File: src/rtl/byte_serial_add_sequencer_pkg.sv
// Shared constants and types for the byte-serial add/sub sequencer.
package seq_add_pkg;

  localparam int BYTE_W = 8;

  typedef enum logic [0:0] {
    IDLE = 1'b0,
    RUN  = 1'b1
  } state_e;

  // Byte-counter width; never narrower than one bit so NBYTES==1 still has a counter
  function automatic int clog2(input int n);
    int w;
    w = 32'sd0;
    for (int i = 0; i < 32; i++) begin
      if ((32'sd1 << i) < n) begin
        w = i + 32'sd1;
      end else begin
        w = w;
      end
    end
    return (w < 32'sd1) ? 32'sd1 : w;
  endfunction

endpackage

File: src/rtl/carry_look_ahead_adder_cin8.sv
// 8-bit carry-lookahead adder with carry-in; sum only, no carry-out port.
module carry_look_ahead_adder_cin8 (
  input  logic [7:0] a,
  input  logic [7:0] b,
  input  logic       cin,
  output logic [7:0] sum
);

  logic [7:0] p_s;
  logic [7:0] g_s;
  logic [7:0] c_s;

  function automatic logic [7:0] carries(input logic [7:0] p, input logic [7:0] g, input logic ci);
    logic [7:0] c;
    c[0] = ci;
    for (int i = 0; i < 7; i++) begin
      c[i+1] = g[i] | (p[i] & c[i]);
    end
    return c;
  endfunction

  assign p_s = a ^ b;
  assign g_s = a & b;
  assign c_s = carries(p_s, g_s, cin);
  assign sum = p_s ^ c_s;

endmodule

File: src/rtl/byte_serial_add_sequencer.sv
// Wide ADD/SUB over one shared 8-bit adder, LS byte first, one byte per cycle.
// Optional signed-overflow output enabled by defining SEQ_ADD_OVERFLOW_EN.
module byte_serial_add_sequencer
  import seq_add_pkg::*;
#(
  parameter int NBYTES = 2
) (
  input  logic                     clk,
  input  logic                     rst_n,
  input  logic                     start,
  input  logic                     op_sub,
  input  logic [BYTE_W*NBYTES-1:0] a,
  input  logic [BYTE_W*NBYTES-1:0] b,
  output logic                     busy,
  output logic                     done,
  output logic [BYTE_W*NBYTES-1:0] result,
  output logic                     cout,
  output logic                     ovf
);

  localparam int W  = BYTE_W * NBYTES;
  localparam int CW = clog2(NBYTES);
  localparam logic [CW-1:0] LAST = CW'(NBYTES - 1);

  state_e          state_q, state_d;
  logic [CW-1:0]   cnt_q, cnt_d;
  logic [W-1:0]    a_q, a_d;
  logic [W-1:0]    b_q, b_d;
  logic [W-1:0]    res_q, res_d;
  logic            carry_q, carry_d;
  logic            done_q, done_d;
  logic            cout_q, cout_d;

  logic [7:0]          sum_s;
  logic                byte_cout_s;
  logic [W+BYTE_W-1:0] res_cat_s;

  carry_look_ahead_adder_cin8 u_cla (
    .a   (a_q[7:0]),
    .b   (b_q[7:0]),
    .cin (carry_q),
    .sum (sum_s)
  );

  // The adder has no carry-out, so recover it from the MSB operands and MSB sum bit
  assign byte_cout_s = (a_q[7] & b_q[7]) | ((a_q[7] | b_q[7]) & ~sum_s[7]);
  assign res_cat_s   = {sum_s, res_q};

`ifdef SEQ_ADD_OVERFLOW_EN
  logic ovf_q, ovf_d;
  logic msb_cin_s;

  assign msb_cin_s = a_q[7] ^ b_q[7] ^ sum_s[7];

  // Overflow flag register, updated together with cout on the last byte
  always_comb begin
    ovf_d = ovf_q;
    if ((state_q == RUN) && (cnt_q == LAST)) begin
      ovf_d = msb_cin_s ^ byte_cout_s;
    end else begin
      ovf_d = ovf_q;
    end
  end

  // Overflow state register
  always_ff @(posedge clk or negedge rst_n) begin
    if (!rst_n) begin
      ovf_q <= 1'b0;
    end else begin
      ovf_q <= ovf_d;
    end
  end

  assign ovf = ovf_q;
`else
  assign ovf = 1'b0;
`endif

  // Next-state, datapath shift and handshake logic
  always_comb begin
    state_d = state_q;
    cnt_d   = cnt_q;
    a_d     = a_q;
    b_d     = b_q;
    res_d   = res_q;
    carry_d = carry_q;
    done_d  = 1'b0;
    cout_d  = cout_q;
    case (state_q)
      IDLE: begin
        if (start) begin
          state_d = RUN;
          cnt_d   = '0;
          a_d     = a;
          b_d     = op_sub ? ~b : b;
          carry_d = op_sub;
        end else begin
          state_d = IDLE;
        end
      end
      RUN: begin
        a_d     = a_q >> BYTE_W;
        b_d     = b_q >> BYTE_W;
        res_d   = res_cat_s[W+BYTE_W-1:BYTE_W];
        carry_d = byte_cout_s;
        if (cnt_q == LAST) begin
          state_d = IDLE;
          cnt_d   = '0;
          done_d  = 1'b1;
          cout_d  = byte_cout_s;
        end else begin
          cnt_d   = cnt_q + CW'(1);
        end
      end
      default: begin
        state_d = IDLE;
        cnt_d   = '0;
      end
    endcase
  end

  // State and datapath registers
  always_ff @(posedge clk or negedge rst_n) begin
    if (!rst_n) begin
      state_q <= IDLE;
      cnt_q   <= '0;
      a_q     <= '0;
      b_q     <= '0;
      res_q   <= '0;
      carry_q <= 1'b0;
      done_q  <= 1'b0;
      cout_q  <= 1'b0;
    end else begin
      state_q <= state_d;
      cnt_q   <= cnt_d;
      a_q     <= a_d;
      b_q     <= b_d;
      res_q   <= res_d;
      carry_q <= carry_d;
      done_q  <= done_d;
      cout_q  <= cout_d;
    end
  end

  assign busy   = (state_q == RUN);
  assign done   = done_q;
  assign result = res_q;
  assign cout   = cout_q;

endmodule

File: config.mk
export PLATFORM = ihp-sg13g2
export DESIGN_NAME = byte_serial_add_sequencer
export DESIGN_NICKNAME = d
export VERILOG_FILES = /design/src/rtl/byte_serial_add_sequencer_pkg.sv /design/src/rtl/carry_look_ahead_adder_cin8.sv /design/src/rtl/byte_serial_add_sequencer.sv
export SDC_FILE = /design/constraint.sdc
export NUM_CORES = 1
export LEC_CHECK = 0
export BUFFER_PORTS_ARGS = -buffer_cell sg13g2_buf_2
export CAP_MARGIN = 10
export CORE_ASPECT_RATIO = 0.5
export CORE_MARGIN = 25
export CORE_UTILIZATION = 35
export CTS_BUF_LIST = sg13g2_buf_2
export DETAILED_ROUTE_END_ITERATION = 10
export HOLD_SLACK_MARGIN = 0.05
export SLEW_MARGIN = 20
export SYNTH_ARGS = -nofsm -noshare
export SYNTH_HDL_FRONTEND = slang
export SYNTH_SLANG_ARGS = --single-unit
File: constraint.sdc
create_clock -name clk -period 2.6 [get_ports clk]
set_input_delay 0.52 -clock clk [delete_from_list [all_inputs] [get_ports clk]]
set_output_delay 0.52 -clock clk [all_outputs]
set_load 0.03 [all_outputs]
==> metrics.csv, run 1 <==
stage;metric;value;unit
global_route;pin count of the biggest net entering global routing;17;
detailed_routing;Vias per Instance;6.028;
place;hpwl dp;10760;um
cells_and_area;share of layout cells above drive strength 1;13.49;%
timing;max-slew violation count;0;
detailed_routing;antenna viol nets, final;0;
detailed_routing;Vias;3442;
timing;final hold vios;0;
outcome;run status;complete, but fails checks;
global_route;first-pass GRT wire length;21610;um
timing;max-fanout violation count;1;
clock_network;Root Buffer;buf_2;
clock_network;number of H-tree levels;4;
cells_and_area;final design area excluding fillers;8687;um2
worst_setup_path;kind of critical path;register to register;
yosys;syn_area_per_cell;16.50;um2
timing;RSZ-0062 raised after global routing;no;
yosys;Yosys reg bits;84;
worst_setup_path;CP Launch Type;register;
global_route;Metal4 GRT Util;0;%
detailed_routing;DRT Pass-1 Iters;4;
power_and_ir_drop;Leakage;859.7;nW
yosys;Yosys cell types;34;
place;Port Buffers;54;
floorplanning;number of cell rows;27;
timing;final worst clock skew;0.01105;ns
cells_and_area;Final #Nets;597;
clock_network;Sink Count;84;
worst_setup_path;critical path endpoint category;register;
floorplanning;Die Ht;157.0;um
worst_setup_path;CP top delay family;simple AND/OR/NAND/NOR gates;
yosys;Syn Nets;522;
global_route;All-Layer GR Usage;4.479;%
yosys;Post-Syn Area;8020;um2
timing;endpoints failing setup;0;
global_route;gr busiest metal;Metal2;
detailed_routing;Metal2 WL;7962;um
timing;period utilization;80.47;%
outcome;failing checks;fanout limit;
cells_and_area;area added between synthesis and finish;8.326;%
yosys;instance count of the mapped netlist;486;
floorplanning;Die ar.;41470;um2
place;gp weighted congestion;0.4765;
clock_network;clock transition at the registers of the reported paths;0.07;ns
place;total placed cells including tap cells;542;
place;Post-DP Area;8468;um2
clock_network;Post-CTS Hold Buffers;0;
clock_network;total CTS buffers;17;
worst_setup_path;critical path, cell by cell;and3_1 -> nand4_1 -> nor4_2 -> nand3_1 -> nor2_2 -> nand4_1 -> nor3_2 -> mux2_1;
timing;minimum clock period;2.092;ns
timing;setup TNS;0;ns
cells_and_area;fin util;39.85;%
global_route;antenna violations before repair;0;
floorplanning;I/O pin cnt;56;
cells_and_area;Finished Layout Cells;571;
global_route;vias in the first global route;3439;
yosys;yosys warns;1;
detailed_routing;Metal4 WL;266;um
timing;worst slew pin tran;0.3035;ns
cells_and_area;Filler cells;1347;
clock_network;Skew-Pair Late Insertion Delay;0.33;ns
cells_and_area;most frequent cells in the layout;dfrbpq_1 (84), buf_2 (72), o21ai_1 (68), nand2_1 (62), buf_1 (40);
worst_setup_path;CP arrival;2.31;ns
global_route;GR Layer Usage Metal3;6.620;%
clock_network;post-CTS setup buffer count;0;
power_and_ir_drop;worst vdd ir;5502;uV
detailed_routing;1st-iter DRT viols;236;
global_route;total congestion overflow;0;
timing;Max Freq;478.0;MHz
worst_setup_path;WP buf/inv;0;
worst_setup_path;Critical Path Slowest Stage Cell;nand4_1;
cells_and_area;commonest non-fill, non-tap cell in the layout;dfrbpq_1;
detailed_routing;Metal3 wire length;5582;um
clock_network;CTS tree;done;
floorplanning;die width;264.1;um
detailed_routing;residual DRC count;0;
yosys;Seq/Total Area, Yosys;51.31;%
timing;Relative slew margins;87.89;%
worst_setup_path;critical path peak fanout;6;
worst_setup_path;CP max stage delay;0.28;ns
cells_and_area;antenna cells;0;
global_route;GR Util Metal2;11.94;%
detailed_routing;routed wire length;13810;um
floorplanning;Starting Density;36.79;%
detailed_routing;WL per Instance;24.19;um
clock_network;Clock Path Buffers;2;
job;max-cap violation count;0;
clock_network;cts repair resizes;0;
worst_setup_path;WP data required;2.82;ns
power_and_ir_drop;Pwr Density;291.7;nW/um2
worst_setup_path;cell mode on critical path;nand4_1;
floorplanning;n_taps;0;
floorplanning;core area;21800;um2
worst_hold_path;Hold Path Class;register to register;
[report_power, final]
part	internal, mW	switching, mW	total, mW
combinational	0.0783	0.0993	0.178
clock	0.141	0.286	0.428
sequential	1.85	0.0821	1.93
total	2.07	0.468	2.53
[cell usage after synthesis, drive strengths merged]
library cell	instances	area share (%)
nor2b	6	0.68
or3	3	0.50
o21ai	68	7.7
tielo	1	0.090
and4	1	0.18
mux2	24	5.5
nand2b	10	1.1
a221oi	3	0.54
inv	19	1.3
a21oi	26	2.9
nand2	62	5.6
a22oi	1	0.14
a21o	2	0.32
and3	2	0.32
nand3	29	3.3
dfrbpq	84	51
buf	39	4.3
and2	5	0.57
xnor2	27	4.9
nor2	31	2.9
nand3b	2	0.32
nand4	7	0.95
or2	8	0.90
nor4	10	1.5
nor3	10	1.2
xor2	6	1.1
[final cells by class]
class,instances,area [um2],share of cell area [%]
tie,1,7.258,0.08354
sequential,84,4115,47.37
timing repair buffer,95,789.3,9.085
multi-input combinational,343,3453,39.75
clock buffer,17,154.2,1.775
inverter,19,103.4,1.190
clock inverter,12,65.32,0.7519
[logic make-up (layout without fill, tap and decap cells)]
logic type / count (synthesis) / after routing / synth area share [%]
simple gates: 186 / 186 / 20.00
compound gates: 100 / 100 / 11.63
flops: 84 / 84 / 51.31
buf+inv: 58 / 143 / 5.543
xor+xnor: 33 / 33 / 5.973
mux: 24 / 24 / 5.453
other cells: 1 / 1 / 0.09050
[flip-flops by register name, indices dropped and copies added, names as in the netlist]
signal   flops
a_q         16
b_q         16
busy         1
carry_q      1
cnt_q       32
cout         1
done         1
result      16
[stage by stage]
stage | hold WS, ns | total power, mW | setup slack [ns]
finish | 0.2968 | 2.534 | 0.5077
global placement | 0.2776 | 2.129 | 0.6716
detailed placement | 0.2807 | 2.138 | 0.5737
floorplan | 0.2681 | 2.085 | 0.8075
CTS | 0.2978 | 2.547 | 0.5395
global route | 0.2951 | 2.630 | 0.2773
[worst paths after layout]
path | cells past startpoint | to | startpoint | slack [ns]
worst max-delay path | 8 | cnt_q[31]$_DFFE_PN0P_ | cnt_q[1]$_DFFE_PN0P_ | 0.51
worst min-delay path | 2 | a_q[6]$_DFFE_PN0P_ | a_q[14]$_DFFE_PN0P_ | 0.30
worst max register to register | 8 | cnt_q[31]$_DFFE_PN0P_ | cnt_q[1]$_DFFE_PN0P_ | 0.51
worst min register to register | 2 | a_q[6]$_DFFE_PN0P_ | a_q[14]$_DFFE_PN0P_ | 0.30
max in group asynchronous | 4 | result[5]$_DFFE_PN0P_ | rst_n | 1.52
min in group asynchronous | 1 | a_q[7]$_DFFE_PN0P_ | rst_n | 0.40
[worst register-to-register path, stage by stage (launching register included)]
cell      delay [ns]
dfrbpq_1        0.25
and3_1          0.22
nand4_1         0.28
nor4_2          0.26
nand3_1         0.21
nor2_2          0.16
nand4_1         0.28
nor3_2          0.15
mux2_1          0.18
[per-layer routing]
layer / vias up / share of wire [%]
Metal1: 1864 / -
Metal2: 1527 / 58
Metal3: 51 / 40
Metal4: 0 / 1.9
Metal5: - / 0
Note: power is estimated with default switching activity, not from simulation.
==> inputs of run 2 (changes only) <==
--- a/config.mk
+++ b/config.mk
@@ -5,6 +5,7 @@
 export SDC_FILE = /design/constraint.sdc
 export NUM_CORES = 1
 export LEC_CHECK = 0
+export ABC_AREA = 1
 export BUFFER_PORTS_ARGS = -buffer_cell sg13g2_buf_2
 export CAP_MARGIN = 10
 export CORE_ASPECT_RATIO = 0.5
==> constraint.sdc (replaced) <==
create_clock -name clk -period 2.15 [get_ports clk]
set_input_delay 0.43 -clock clk [delete_from_list [all_inputs] [get_ports clk]]
set_output_delay 0.43 -clock clk [all_outputs]
set_load 0.03 [all_outputs]
==> metrics.csv, run 2 <==
stage;metric;value;unit;change
floorplanning;Die ar.;38660;um2;was 41470 um2
timing;final hold vios;0;;unchanged
worst_setup_path;critical path endpoint category;register;;unchanged
timing;minimum clock period;1.904;ns;was 2.092 ns
power_and_ir_drop;Pwr Density;369.5;nW/um2;was 291.7 nW/um2
worst_hold_path;Hold Path Stages;3;;was 2
place;total placed cells including tap cells;515;;was 542
clock_network;cts repair resizes;0;;unchanged
timing;final worst clock skew;0.01109;ns;was 0.01105 ns
detailed_routing;antenna viol nets, final;0;;unchanged
timing;Max Freq;525.2;MHz;was 478.0 MHz
timing;setup TNS;0;ns;unchanged
worst_setup_path;Register-to-Register Setup Slack;0.25;ns;was 0.51 ns
clock_network;CTS tree;done;;unchanged
cells_and_area;area added between synthesis and finish;11.94;%;was 8.326%
yosys;instance count of the mapped netlist;438;;was 486
yosys;Post-synth top cells;dfrbpq_1 (84), nand2_1 (83), inv_1 (38);;was dfrbpq_1 (84), o21ai_1 (68), nand2_1 (62)
yosys;area leader, netlist;dfrbpq_1;;unchanged
power_and_ir_drop;Internal;2.476;mW;was 2.065 mW
yosys;share of the synthesized area in the top cell type;56.41;%;was 51.31%
power_and_ir_drop;Seq pwr share;75.4;%;was 76.1%
cells_and_area;Final #Nets;570;;was 597
power_and_ir_drop;worst vdd ir;4293;uV;was 5502 uV
detailed_routing;Metal3 wire length;5724;um;was 5582 um
clock_network;clock transition at the registers of the reported paths;0.07;ns;about the same
global_route;first-pass GRT wire length;21550;um;was 21610 um
timing;endpoints failing setup;0;;unchanged
power_and_ir_drop;Leakage;773.2;nW;was 859.7 nW
clock_network;post-CTS setup buffer count;0;;unchanged
cells_and_area;area of the multi-input gates;2829;um2;was 3453 um2
timing;RSZ-0062 raised after global routing;no;;unchanged
clock_network;Skew-Pair Late Insertion Delay;0.34;ns;was 0.33 ns
cells_and_area;antenna cells;0;;unchanged
power_and_ir_drop;sw frac;17.91;%;was 18.45%
yosys;Post-synth top flop;dfrbpq_1;;unchanged
worst_setup_path;Reg-to-Reg End;cnt_q[24]$_DFFE_PN0P_;;was cnt_q[31]$_DFFE_PN0P_
detailed_routing;routed wire length;13590;um;was 13810 um
global_route;pin count of the biggest net entering global routing;17;;unchanged
detailed_routing;1st-iter DRT viols;197;;was 236
cells_and_area;storage element area;4115;um2;unchanged
worst_setup_path;WP data required;2.37;ns;was 2.82 ns
global_route;vias in the first global route;3416;;was 3439
clock_network;Sink Count;84;;unchanged
worst_setup_path;critical path peak fanout;6;;unchanged
worst_setup_path;R2R depth;10;;was 8
worst_setup_path;CP arrival;2.12;ns;was 2.31 ns
worst_setup_path;CP Launch Type;register;;unchanged
floorplanning;Die Ht;152.1;um;was 157.0 um
timing;max-slew violation count;0;;unchanged
yosys;syn_area_per_cell;16.66;um2;was 16.50 um2
cells_and_area;Finished Layout Cells;544;;was 571
yosys;yosys warns;1;;unchanged
detailed_routing;Metal4 WL;301;um;was 266 um
detailed_routing;DRT Pass-1 Iters;4;;unchanged
clock_network;total CTS buffers;17;;unchanged
timing;period utilization;88.56;%;was 80.47%
cells_and_area;Filler cells;1232;;was 1347
detailed_routing;Vias per Instance;6.011;;was 6.028
yosys;Area contributors post-synth;dfrbpq_1 (56%), nand2_1 (8.3%), xnor2_1 (4.6%);;was dfrbpq_1 (51%), o21ai_1 (7.7%), nand2_1 (5.6%)
global_route;antenna violations before repair;0;;unchanged
cells_and_area;largest reg by FF count;cnt_q;;unchanged
power_and_ir_drop;clock power share;17.3;%;was 16.9%
timing;Min Hold Slack;0.2441;ns;was 0.2968 ns
outcome;failing checks;fanout limit;;unchanged
yosys;Post-Syn Area;7296;um2;was 8020 um2
global_route;total congestion overflow;0;;unchanged
clock_network;Post-CTS Hold Buffers;0;;unchanged
outcome;run status;complete, but fails checks;;unchanged
power_and_ir_drop;Net Switching;0.5403;mW;was 0.4676 mW
cells_and_area;share of layout cells above drive strength 1;14.52;%;was 13.49%
yosys;Yosys reg bits;84;;unchanged
floorplanning;number of cell rows;26;;was 27
cells_and_area;most frequent cells in the layout;dfrbpq_1 (84), nand2_1 (83), buf_2 (72), inv_1 (50), buf_1 (40);;was dfrbpq_1 (84), buf_2 (72), o21ai_1 (68), nand2_1 (62), buf_1 (40)
worst_setup_path;Crit Reg-Reg Startpoint;cnt_q[0]$_DFFE_PN0P_;;was cnt_q[1]$_DFFE_PN0P_
yosys;Syn Nets;474;;was 522
yosys;dominant cell by count in the synthesized netlist;dfrbpq_1;;unchanged
floorplanning;die width;254.2;um;was 264.1 um
worst_hold_path;Hold Path Class;input port to register;;was register to register
cells_and_area;max FFs per register;32;;unchanged
floorplanning;n_taps;0;;unchanged
worst_hold_path;Hold Path End;a_q[13]$_DFFE_PN0P_;;was a_q[6]$_DFFE_PN0P_
place;Port Buffers;54;;unchanged
timing;worst slew pin tran;0.2996;ns;was 0.3035 ns
place;gp weighted congestion;0.4838;;was 0.4765
floorplanning;core area;20000;um2;was 21800 um2
worst_hold_path;min-delay src;a[13];;was a_q[14]$_DFFE_PN0P_
detailed_routing;Metal2 WL;7565;um;was 7962 um
detailed_routing;Vias;3270;;was 3442
clock_network;Clock Path Buffers;2;;unchanged
global_route;All-Layer GR Usage;4.732;%;was 4.479%
floorplanning;I/O pin cnt;56;;unchanged
clock_network;number of H-tree levels;4;;unchanged
timing;Relative slew margins;88.05;%;was 87.89%
power_and_ir_drop;Final Power;3.017;mW;was 2.534 mW
cells_and_area;commonest non-fill, non-tap cell in the layout;dfrbpq_1;;unchanged
floorplanning;Starting Density;36.47;%;was 36.79%
worst_setup_path;CP Launch Point;cnt_q[0]$_DFFE_PN0P_;;was cnt_q[1]$_DFFE_PN0P_
timing;max-fanout violation count;1;;unchanged
job;max-cap violation count;0;;unchanged
power_and_ir_drop;Comb pwr share;7.3;%;was 7.0%
detailed_routing;residual DRC count;0;;unchanged
worst_setup_path;kind of critical path;register to register;;unchanged
detailed_routing;WL per Instance;24.99;um;was 24.19 um
yosys;Seq/Total Area, Yosys;56.41;%;was 51.31%
place;hpwl dp;10840;um;was 10760 um
clock_network;Root Buffer;buf_2;;unchanged
yosys;Yosys cell types;24;;was 34
run 2: kinds of logic after synthesis:
group	Yosys count	synth area share, %
buffers and inverters	56	4.726
and+or+nand+nor	181	20.82
muxes	8	1.990
xor gates and xnor gates	29	5.770
other	1	0.09949
AOI/OAI and AO/OA	79	10.19
DFF	84	56.41
run 2: area by class of cell:
cell class | instances | share of cell area (%)
Inverter | 38 | 2.533
Timing Repair Buffer | 95 | 9.665
Tie cell | 1 | 0.08887
Clock inverter | 12 | 0.7998
Clock buffer | 17 | 1.888
Multi-Input combinational cell | 297 | 34.64
Sequential cell | 84 | 50.39
run 2: worst max-delay path: stages, from the launching register on:
cell,delay [ns]
dfrbpq_1,0.23
nand2_2,0.08
nor2_2,0.10
nand4_1,0.18
nor3_2,0.23
nand4_1,0.23
nor3_2,0.15
nand4_1,0.23
nor3_2,0.18
nand3_1,0.11
nand2_1,0.05
run 2: worst max-delay path by stage:
stage	to	slack, ns	cells past startpoint
6_report	cnt_q[24]$_DFFE_PN0P_	0.25	10
5_1_grt	cnt_q[24]$_DFFE_PN0P_	0.06	10
4_1_cts	cnt_q[24]$_DFFE_PN0P_	0.27	10
3_5_place_dp	cnt_q[24]$_DFFE_PN0P_	0.30	10
3_3_place_gp	cnt_q[24]$_DFFE_PN0P_	0.35	11
2_1_floorplan	cnt_q[24]$_DFFE_PN0P_	0.51	10
run 2: power groups by stage:
stage | Clock, mW | Combinational, mW | Sequential (mW)
final | 0.522 | 0.221 | 2.27
after floorplan | 0 | 0.137 | 2.30
after detailed placement | 0 | 0.219 | 2.32
after CTS | 0.536 | 0.220 | 2.27
after global routing | 0.599 | 0.247 | 2.27
after global placement | 0 | 0.212 | 2.31
run 2: per-layer routing:
metal   share of wire (%)  GRT usage [%]
Metal5             0.0074              0
Metal4                2.2        0.05571
Metal3                 42          7.414
Metal2                 56          11.94
run 2: through the flow:
stage	util, %	setup slack (ns)	instance area [um2]
CTS	40.83	0.2713	8167
detailed placement	39.73	0.3036	7947
finish	40.83	0.2460	8167
global route	40.83	0.06064	8167
floorplan	-	0.5070	7296
global placement	39.73	0.3482	7947
==> inputs of run 3 (changes only) <==
--- a/config.mk
+++ b/config.mk
@@ -5,7 +5,6 @@
 export SDC_FILE = /design/constraint.sdc
 export NUM_CORES = 1
 export LEC_CHECK = 0
-export ABC_AREA = 1
 export BUFFER_PORTS_ARGS = -buffer_cell sg13g2_buf_2
 export CAP_MARGIN = 10
 export CORE_ASPECT_RATIO = 0.5
==> metrics.csv, run 3 (same netlist as run 1, synthesis figures left out) <==
stage;metric;value;unit;change
outcome;failing checks;fanout limit;;unchanged
power_and_ir_drop;Seq pwr share;76.3;%;was 75.4%
timing;final worst slack;0.1601;ns;was 0.2460 ns
worst_setup_path;Critical Path Slowest Stage Cell;nor4_2;;was dfrbpq_1
cells_and_area;Finished Layout Cells;576;;was 544
timing;Min Hold Slack;0.2626;ns;was 0.2441 ns
clock_network;Skew-Pair Late Insertion Delay;0.33;ns;was 0.34 ns
power_and_ir_drop;Comb pwr share;7.1;%;was 7.3%
timing;final worst clock skew;0.01228;ns;was 0.01109 ns
worst_setup_path;CP Launch Type;register;;unchanged
floorplanning;die width;264.1;um;was 254.2 um
floorplanning;Die Ht;157.0;um;was 152.1 um
cells_and_area;commonest non-fill, non-tap cell in the layout;dfrbpq_1;;unchanged
global_route;first-pass GRT wire length;21350;um;was 21550 um
cells_and_area;Final #Nets;602;;was 570
power_and_ir_drop;worst vdd ir;4253;uV;was 4293 uV
global_route;total congestion overflow;0;;unchanged
detailed_routing;1st-iter DRT viols;185;;was 197
cells_and_area;Filler cells;1361;;was 1232
clock_network;clock transition at the registers of the reported paths;0.07;ns;about the same
timing;endpoints failing setup;0;;unchanged
floorplanning;number of cell rows;27;;was 26
cells_and_area;most frequent cells in the layout;dfrbpq_1 (84), buf_2 (72), o21ai_1 (68), nand2_1 (62), buf_1 (45);;was dfrbpq_1 (84), nand2_1 (83), buf_2 (72), inv_1 (50), buf_1 (40)
global_route;All-Layer GR Usage;4.411;%;was 4.732%
place;Port Buffers;54;;unchanged
floorplanning;core area;21800;um2;was 20000 um2
place;Place WS;0.1223;ns;was 0.3036 ns
clock_network;total CTS buffers;17;;unchanged
power_and_ir_drop;Pwr Density;350.2;nW/um2;was 369.5 nW/um2
cells_and_area;largest reg by FF count;cnt_q;;unchanged
cells_and_area;max FFs per register;32;;unchanged
floorplanning;I/O pin cnt;56;;unchanged
worst_setup_path;critical path endpoint category;register;;unchanged
detailed_routing;antenna viol nets, final;0;;unchanged
global_route;vias in the first global route;3403;;was 3416
power_and_ir_drop;clock power share;16.7;%;was 17.3%
floorplanning;Die ar.;41470;um2;was 38660 um2
global_route;pin count of the biggest net entering global routing;17;;unchanged
job;max-cap violation count;0;;unchanged
power_and_ir_drop;Internal;2.499;mW;was 2.476 mW
place;Post-DP Area;8488;um2;was 7947 um2
worst_setup_path;kind of critical path;register to register;;unchanged
global_route;antenna violations before repair;0;;unchanged
worst_setup_path;cell mode on critical path;nand4_1;;
clock_network;post-CTS setup buffer count;0;;unchanged
power_and_ir_drop;Leakage;853.9;nW;was 773.2 nW
worst_setup_path;critical path, cell by cell;and3_1 -> nand4_1 -> nor4_2 -> nand3_1 -> nor2_2 -> nand4_1 -> buf_2 -> nor3_2 -> mux2_1;;was nand2_2 -> nor2_2 -> nand4_1 -> nor3_2 -> nand4_1 -> nor3_2 -> nand4_1 -> nor3_2 -> nand3_1 -> nand2_1
detailed_routing;WL per Instance;23.59;um;was 24.99 um
cells_and_area;share of layout cells above drive strength 1;13.37;%;was 14.52%
clock_network;Post-CTS Hold Buffers;0;;unchanged
clock_network;CTS tree;done;;unchanged
worst_setup_path;WP buf/inv;1;;was 0
worst_hold_path;Hold Path Class;input port to register;;unchanged
worst_setup_path;CP max stage delay;0.26;ns;was 0.23 ns
detailed_routing;Vias per Instance;5.964;;was 6.011
worst_setup_path;CP arrival;2.20;ns;was 2.12 ns
timing;period utilization;92.55;%;was 88.56%
cells_and_area;final design area excluding fillers;8724;um2;was 8167 um2
detailed_routing;residual DRC count;0;;unchanged
worst_setup_path;critical path peak fanout;6;;unchanged
detailed_routing;Vias;3435;;was 3270
timing;setup TNS;0;ns;unchanged
clock_network;Root Buffer;buf_2;;unchanged
cells_and_area;area added between synthesis and finish;8.778;%;was 11.94%
cells_and_area;fin util;40.02;%;was 40.83%
floorplanning;Starting Density;36.79;%;was 36.47%
timing;minimum clock period;1.990;ns;was 1.904 ns
place;total placed cells including tap cells;545;;was 515
place;hpwl dp;10700;um;was 10840 um
worst_setup_path;CP top delay family;simple AND/OR/NAND/NOR gates;;unchanged
detailed_routing;DRT Pass-1 Iters;4;;unchanged
timing;final hold vios;0;;unchanged
clock_network;Clock Path Buffers;2;;unchanged
floorplanning;n_taps;0;;unchanged
timing;worst slew pin tran;0.2741;ns;was 0.2996 ns
clock_network;cts repair resizes;0;;unchanged
place;gp weighted congestion;0.4773;;was 0.4838
power_and_ir_drop;Net Switching;0.5548;mW;was 0.5403 mW
timing;Max Freq;502.5;MHz;was 525.2 MHz
clock_network;Sink Count;84;;unchanged
timing;Relative slew margins;89.07;%;was 88.05%
cells_and_area;antenna cells;0;;unchanged
clock_network;number of H-tree levels;4;;unchanged
worst_setup_path;WP data required;2.36;ns;was 2.37 ns
timing;max-slew violation count;0;;unchanged
timing;max-fanout violation count;1;;unchanged
outcome;run status;complete, but fails checks;;unchanged
power_and_ir_drop;sw frac;18.16;%;was 17.91%
power_and_ir_drop;Final Power;3.055;mW;was 3.017 mW
detailed_routing;routed wire length;13590;um;about the same
run 3: final timing paths:
| path | start | to | slack, ns | cells past startpoint |
|---|---|---|---|---|
| setup / recovery | cnt_q[1]$_DFFE_PN0P_ | cnt_q[31]$_DFFE_PN0P_ | 0.16 | 9 |
| hold / removal | a[9] | a_q[9]$_DFFE_PN0P_ | 0.26 | 3 |
| setup reg to reg | cnt_q[1]$_DFFE_PN0P_ | cnt_q[31]$_DFFE_PN0P_ | 0.16 | 9 |
| hold reg to reg | b_q[15]$_DFFE_PN0P_ | b_q[7]$_DFFE_PN0P_ | 0.30 | 2 |
| max in group asynchronous | rst_n | result[15]$_DFFE_PN0P_ | 1.32 | 3 |
| min in group asynchronous | rst_n | result[0]$_DFFE_PN0P_ | 0.32 | 1 |
run 3: worst min-delay path, cell delays in order:
cell and delay [ns]:
buf_2 0.06, nand2_1 0.03, a21oi_1 0.05
run 3: layout make-up:
class,instances,area [um2],share of cell area [%]
sequential,84,4115,47.17
multi-input combinational,343,3453,39.58
timing repair buffer,100,825.6,9.463
clock buffer,17,154.2,1.768
inverter,19,103.4,1.186
clock inverter,12,65.32,0.7488
tie,1,7.258,0.08319
run 3: per-layer routing:
layer	global-route usage (%)	vias to the layer above	routed length [um]
Metal1	-	1881	-
Metal2	11.39	1510	7704
Metal3	6.801	44	5615
Metal4	0	0	266
Metal5	0	-	0
run 3: power by group through the flow:
| stage | clock (mW) | combinational (mW) | sequential, mW |
|---|---|---|---|
| 2_1_floorplan | 0 | 0.194 | 2.33 |
| 3_3_place_gp | 0 | 0.214 | 2.36 |
| 3_5_place_dp | 0 | 0.215 | 2.37 |
| 4_1_cts | 0.531 | 0.219 | 2.33 |
| 5_1_grt | 0.595 | 0.248 | 2.34 |
| 6_report | 0.509 | 0.216 | 2.33 |
